### config.mk
export PLATFORM = ihp-sg13g2
export DESIGN_NAME = poly_small_mkgauss
export DESIGN_NICKNAME = d
export VERILOG_FILES = /design/src/rtl/poly_small_mkgauss.sv
export SDC_FILE = /design/constraint.sdc
export NUM_CORES = 1
export LEC_CHECK = 0
export BUFFER_PORTS_ARGS = -buffer_cell sg13g2_buf_4
export CORE_MARGIN = 20
export CORE_UTILIZATION = 59
export CTS_CLUSTER_DIAMETER = 150
export DETAILED_ROUTE_END_ITERATION = 10
export PLACE_DENSITY = 0.88
export RECOVER_POWER = 25
export SLEW_MARGIN = 20
export SYNTH_ARGS = -nofsm -noshare
export SYNTH_HDL_FRONTEND = slang
export SYNTH_SLANG_ARGS = --single-unit
export TNS_END_PERCENT = 50
### constraint.sdc
create_clock -name clk -period 2.35 [get_ports clk]
set_input_delay 0 -clock clk [delete_from_list [all_inputs] [get_ports clk]]
set_output_delay 0 -clock clk [all_outputs]
set_load 0.01 [all_outputs]
### src/rtl/poly_small_mkgauss.sv
// poly_small_mkgauss
// Builds one small polynomial from a stream of Gaussian samples. Each sample
// is either rejected or written out as the next coefficient. A sample is
// rejected when it is outside +/-limit. The last coefficient is also rejected
// when it would make the sum of all coefficient LSBs even. One sample_req
// pulse is issued for every consumed sample, so only one request is ever
// outstanding.
//
// Ports
//   clk, rst           clock, synchronous active-high reset
//   start              one-cycle pulse; begins a run when idle
//   logn_sel           0: n=512, limit 31   1: n=1024, limit 15
//   val_valid, val     Gaussian sample strobe and signed 32-bit value
//   sample_req         one-cycle request for the next sample
//   coef_we/addr/data  coefficient write port (data = val[7:0])
//   busy, done         run in progress / last coefficient written
//   reject_cnt         rejected samples in this run, saturating
//
// state | meaning
// IDLE  | waiting for start
// WAIT  | sample requested, waiting for val_valid
// FIN   | last coefficient written; one cycle, then back to IDLE

module poly_small_mkgauss (
  input  logic               clk,
  input  logic               rst,
  input  logic               start,
  input  logic               logn_sel,
  input  logic               val_valid,
  input  logic signed [31:0] val,
  output logic               sample_req,
  output logic               coef_we,
  output logic [9:0]         coef_addr,
  output logic signed [7:0]  coef_data,
  output logic               busy,
  output logic               done,
  output logic [15:0]        reject_cnt
);

  typedef enum logic [1:0] {IDLE, WAIT, FIN} state_t;

  state_t            state_q;
  logic [9:0]        u_q;
  logic              mod2_q;
  logic              big_q;        // latched ring size: 1 -> n=1024
  logic              sample_req_q;
  logic              coef_we_q;
  logic [9:0]        coef_addr_q;
  logic signed [7:0] coef_data_q;
  logic              busy_q;
  logic              done_q;
  logic [15:0]       reject_cnt_q;

  logic signed [31:0] lim;
  logic signed [31:0] neg_lim;
  logic               last_u;
  logic               range_bad;
  logic               par_bad;

  always_comb begin
    lim       = big_q ? 32'sd15 : 32'sd31;
    neg_lim   = -lim;
    last_u    = big_q ? (u_q == 10'd1023) : (u_q == 10'd511);
    range_bad = (val < neg_lim) || (val > lim);
    // The final coefficient must make the total LSB parity odd.
    par_bad   = last_u && ((mod2_q ^ val[0]) == 1'b0);
  end

  always_ff @(posedge clk) begin
    if (rst) begin
      state_q      <= IDLE;
      u_q          <= '0;
      mod2_q       <= 1'b0;
      big_q        <= 1'b0;
      sample_req_q <= 1'b0;
      coef_we_q    <= 1'b0;
      coef_addr_q  <= '0;
      coef_data_q  <= '0;
      busy_q       <= 1'b0;
      done_q       <= 1'b0;
      reject_cnt_q <= '0;
    end else begin
      sample_req_q <= 1'b0;
      coef_we_q    <= 1'b0;
      done_q       <= 1'b0;
      case (state_q)
        IDLE: begin
          if (start) begin
            busy_q       <= 1'b1;
            sample_req_q <= 1'b1;
            u_q          <= '0;
            mod2_q       <= 1'b0;
            reject_cnt_q <= '0;
            big_q        <= logn_sel;
            state_q      <= WAIT;
          end
        end
        WAIT: begin
          if (val_valid) begin
            if (range_bad || par_bad) begin
              if (reject_cnt_q != 16'hFFFF)
                reject_cnt_q <= reject_cnt_q + 16'd1;
              sample_req_q <= 1'b1;
            end else begin
              coef_we_q   <= 1'b1;
              coef_addr_q <= u_q;
              coef_data_q <= val[7:0];
              if (last_u) begin
                done_q  <= 1'b1;
                state_q <= FIN;
              end else begin
                mod2_q       <= mod2_q ^ val[0];
                u_q          <= u_q + 10'd1;
                sample_req_q <= 1'b1;
              end
            end
          end
        end
        FIN: begin
          busy_q  <= 1'b0;
          state_q <= IDLE;
        end
        default: state_q <= IDLE;
      endcase
    end
  end

  assign sample_req = sample_req_q;
  assign coef_we    = coef_we_q;
  assign coef_addr  = coef_addr_q;
  assign coef_data  = coef_data_q;
  assign busy       = busy_q;
  assign done       = done_q;
  assign reject_cnt = reject_cnt_q;

endmodule
; ---- Word level (Yosys, flattened, before mapping)
; Index checks and enable logic that the tools add are counted.
[totals]
regBits = 52
inputBits = 37
out_inout_bits = 38
wordCells = 78
[classes]
add_sub_neg = 3
magnitude_cmp = 2
n_eq_ne = 12
n_mux = 31
bitwise_logic = 5
reduce_logical = 14
[op_table]
columns = operator, count
row1 = 16-bit 2-to-1 mux, 4
row2 = 10-bit 2-to-1 mux, 4
row3 = 32-bit by 6-bit greater-than comparator with 1-bit output, 1
row4 = 32-bit < comparator, 1
row5 = 5-bit negation with 32-bit output, 1
row6 = 16-bit case mux with 2 select lines, 1
row7 = 10-bit case mux with 2 select lines, 1
row8 = 16-bit by 1-bit adder with 16-bit output (second input constant), 1
row9 = 16-bit inequality test (second input constant), 1
row10 = 2-bit inequality test (second input constant), 7
row11 = 1-bit 2-to-1 mux, 12
row12 = 10-bit by 1-bit adder with 10-bit output (second input constant), 1
row13 = 10-bit equality test (second input constant), 1
row14 = 10-bit by 9-bit equality test with 1-bit output (second input constant), 1
row15 = 5-bit AND reduction, 2
row16 = 2-bit 2-to-1 mux, 4
row17 = 1-bit case mux with 2 select lines, 3
row18 = 5-bit 2-to-1 mux, 1
row19 = 1-bit NOT, 4
row20 = 2-bit case mux with 2 select lines, 1
row21 = 2-bit AND reduction, 2
row22 = 4-bit AND reduction, 1
row23 = 2-bit nonzero test, 2
row24 = 4-bit OR reduction, 1
row25 = 8 further kinds, 9

; ---- Logic depth before layout (Yosys ltp)
[depth]
depth_word = 8
ltp_mapped = 9
mapped_depth_nobuf = 7

; ---- Least setup slack after synthesis
; OpenSTA, ideal clock, no wires.
[synth_timing]
kind = flip-flop to flip-flop
from = reg reject_cnt_q[0], in the netlist reject_cnt[0]
to = reg reject_cnt_q[7], in the netlist reject_cnt[7]
setup_time_ns = 0.126
arrival_time_ns = 1.252
t_required_ns = 2.224
setup_slack_ns = 0.972
stages_incl_launch_ff = 9
n_path_buf = 1
synth_period_minus_slack_ns = 1.378
path_cell_list = dfrbpq_1 nand4_1 nor2_2 nand3_1 nor3_2 or2_1 buf_2 or4_1 nand3_1
[synth_between]
elab_chain_len = 5
word_cells_on_any_way = 8
cone_classes = add/sub: 1 / eq/ne: 2 / mux: 4 / reduce/logical: 1
[synth_lines]
columns = item, line
row1 = start: declaration, 52  ; logic [15:0] reject_cnt_q;
row2 = start signal: assignment, 102  ; reject_cnt_q <= reject_cnt_q + 16'd1;
row3 = 16-bit by 1-bit adder with 16-bit output, 102
row4 = 16-bit 2-to-1 mux, 101  ; if (reject_cnt_q != 16'hFFFF)
row5 = 16-bit 2-to-1 mux, 100  ; if (range_bad || par_bad) begin
row6 = 16-bit 2-to-1 mux, 99  ; if (val_valid) begin
row7 = 16-bit case mux with 2 select lines, 86  ; case (state_q)
; Parallel ways exist; a longest one is shown, timed or not. The select of a mux whose other input is x is not followed.
; A chain may end at the register's enable or synchronous reset.

; ---- Worst setup path in the final report
[layout_timing]
from = reg u_q[1]
to = reg state_q[0]
[layout_between]
elab_chain_len = 6
word_cells_on_any_way = 8
cone_classes = eq/ne: 4 / mux: 1 / reduce/logical: 3
[layout_lines]
columns = item, line
row1 = start: declaration, 43  ; logic [9:0] u_q;
row2 = start signal: assignment, 113  ; u_q <= u_q + 10'd1;
row3 = 10-bit by 9-bit equality test with 1-bit output / 10-bit equality test (equally long branches), 63  ; last_u = big_q ? (u_q == 10'd1023) : (u_q == 10'd511);
row4 = 1-bit 2-to-1 mux (*), 63
row5 = 1-bit logical AND, 66  ; par_bad = last_u && ((mod2_q ^ val[0]) == 1'b0);
row6 = 1-bit logical OR, 100
row7 = 2-bit inequality test (no source line), --
row8 = 4-bit AND reduction (no source line) (*), --
row9 = end signal: assignment, 71  ; state_q <= IDLE;
row10 = end signal: assignment, 95  ; state_q <= WAIT;
row11 = end signal: assignment, 110  ; state_q <= FIN;
row12 = end: declaration, 42  ; state_t state_q;
; Every way passes the cells marked *; elsewhere a longest branch is shown, timed or not.

==> summary.md <==
* area used by sequential logic in the layout: 0.00255 mm2
* Max Root-Sink Buffers: 2
* count of maximum capacitance violations: 0
* Total Routing Usage GR: 0.0898
* post-synth design cell area: 0.00517 mm2
* most area-hungry cell type in the Yosys netlist: dfrbpq_1
* Top FF cell, synth: dfrbpq_1
* number of global-route vias before repair: 2907
* I/O pins: 75
* row cnt: 24
* mean instance size in the synthesized netlist: 15.1 um2
* DR WL Metal3: 5.08 mm
* area of the multi-input gates: 0.00242 mm2
* core box area: 0.00845 mm2
* Worst path max stage delay: 400 ps
* starting density of the core: 0.612
* setup repair after global routing missed its margin: false
* count of H-tree levels built during CTS: 3
* total Metal4 wirelength after detailed routing: 336 um
* clk root buf: buf_4
* die area: 0.0178 mm2
* final setup violation count: 0
* ordered list of cells on the worst path: nand2_1 > nor4_2 > and2_1 > nand2_1 > nor4_1 > a21oi_1 > dlygate4sd3_1
* largest cells by area after synthesis: dfrbpq_1 (49%), nand2_1 (9.1%), a21oi_1 (6.8%)
* horizontal extent of the die: 134 um
* worst clock skew on the final layout: 6.69 ps
* transition at the pin with the smallest max-transition slack: 333 ps
* Crit path required time: 2470 ps
* instance area at placement: 0.00661 mm2
* CTS tree: built
* global-route congestion overflow total: 0
* headroom to the max-slew limit: 0.867
* number of CTS-inserted buffers: 9
* diodes inserted: 0
* Clock transition at path regs: 50 ps
* Leak: 141 nW
* Syn-to-layout area delta: 32.9%
* Layout Cell Area excl Fill: 0.00687 mm2
* number of vias in the routed layout: 2881
* crit path DAT: 2080 ps
* tapcell count: 0
* time the final worst path needs with I/O delays and setup: 1960 ps
* largest net degree at the start of global routing: 9
* final wirelength: 11.4 mm
* via count normalized by instance count: 5.83
* Initial DRT Pass Iterations: 4
* Max rail drop VDD: 0.00196 V
* commonest non-fill, non-tap cell in the layout: nand2_1
* number of max-slew violations in the final report: 0
* critical path endpoint category: register
* Metal2 WL: 6.02 mm
* result of the run: complete, no violations
* RD Place Congestion: 0.591
* Routed wire per std cell: 23.1 um
* Post-Route Setup TNS: 0 ps
* master of the slowest instance on the critical path: dlygate4sd3_1
* first-pass GRT wire length: 18.1 mm
* residual DRC count: 0
* Crit Path Max Fanout: 7
* final hold vios: 0
* number of max-fanout violations in the final report: 0
* maximum achievable frequency: 0.511 GHz
* number of input and output port buffers inserted: 74
* final HPWL from detailed placement: 8.87 mm
* post-synthesis sequential element count: 52
* top library cells by usage in the layout, fill and taps aside: nand2_1 (65), buf_4 (61), dfrbpq_1 (52), tiehi (52), a21oi_1 (39)
* nets: 529
* portion of synthesized cell area occupied by the leading cell type: 0.493
* CP most frequent cell: nand2_1
* category of the most critical setup path: register to register
* fin crit share: 0.833
* DR iter-0 viols: 255
* synth unique cells: 33
* count of buffers added by post-CTS timing repair for setup: 0
* filler instances: 347
* number of antenna violations at the first check in global routing: 0
* share of final-layout standard cells stronger than drive strength 1: 0.140
* remaining number of nets flagged by the antenna check after routing: 0
* worst skew pair latency: 230 ps
* nature of the critical path startpoint: register
* Power Density: 240 mW/mm2
* worst hold-check path type: input pin to register
* sequential area share after synthesis: 0.493
* overall die height: 134 um
* clock net sink count: 52
* number of instances in the synthesized netlist: 342
* warnings from Yosys: 1
## flip-flops by register name, summed over array words and instances (netlist names), 2 cells and up
| name | cells |
|---|---|
| reject_cnt | 16 |
| coef_addr | 10 |
| u_q | 10 |
| coef_data | 8 |
| state_q | 2 |
## path summary, 6_finish.rpt
path / start / to / slack, ps / cells after the start
worst max-delay path: u_q[1]$_SDFFE_PP0P_ / state_q[0]$_SDFFE_PP0P_ / 390 / 7
worst min-delay path: start / big_q$_SDFFE_PP0P_ / 150 / 5
worst max register to register: u_q[1]$_SDFFE_PP0P_ / state_q[0]$_SDFFE_PP0P_ / 390 / 7
worst min register to register: coef_data[4]$_SDFFE_PP0P_ / coef_data[4]$_SDFFE_PP0P_ / 290 / 2
## metal layers
metal,global-route usage,share of wire
Metal5,0,0
Metal4,0.000268,0.029
Metal3,0.138,0.44
Metal2,0.233,0.53
## timing repair
action / CTS / global route
hold buffers: 11 / 0
gates resized for setup: 0 / 0
endpoints found under the hold margin: 12 / 0
## cells in the mapped netlist, types with 4 or more instances
cell type and instances:
a22oi_1 7, a21oi_1 39, buf_1 7, nor4_1 15, dfrbpq_1 52, nor3_1 18, nand2b_1 5, and2_1 6
buf_2 4, nor2_1 21, nand3_1 11, or2_1 7, o21ai_1 25, nand2_1 65, inv_1 16, nand4_1 13
## per-stage QoR
| step | hold slack (ps) | std cells | utilization | power [W] | setup WS [ps] |
|---|---|---|---|---|---|
| finish | 152 | 494 | 0.813 | 0.00165 | 391 |
| global route | 157 | 494 | 0.813 | 0.00169 | 236 |
| CTS | 147 | 494 | 0.822 | 0.00166 | 395 |
| detailed placement | 155 | 470 | 0.783 | 0.00131 | 748 |
| global placement | 162 | 470 | 0.783 | 0.00131 | 767 |
| floorplan | 71.3 | 393 | - | 0.00126 | 972 |
## area by class of cell
type,count,area share
Clock buffer,9,0.0190
Multi-Input combinational cell,261,0.352
Tie cell,52,0.0549
Inverter,16,0.0127
Clock inverter,4,0.00317
Sequential cell,52,0.371
Timing Repair Buffer,100,0.188
## logic make-up (layout without fill, tap and decap cells)
group,Yosys count,after routing,synth area share
buf+inv,28,129,0.0383
compound gates,78,78,0.146
xor+xnor,2,2,0.00562
other cells,1,52,0.00140
mux,3,3,0.0105
flops,52,52,0.493
simple gates,178,178,0.305
## power by group
group | internal (W) | switching, W
clock | 0.000146 | 0.000191
sequential | 0.00120 | 0.00000336
combinational | 0.0000524 | 0.0000582
total | 0.00140 | 0.000252
## critical path: cells and delay by family (launching register included)
family                 cells  cell delay, ps
AOI/OAI and AO/OA          1             130
DFF                        1             250
and+or+nand+nor            5            1070
buffers and inverters      1             400
Note: power is estimated with default switching activity, not from simulation.
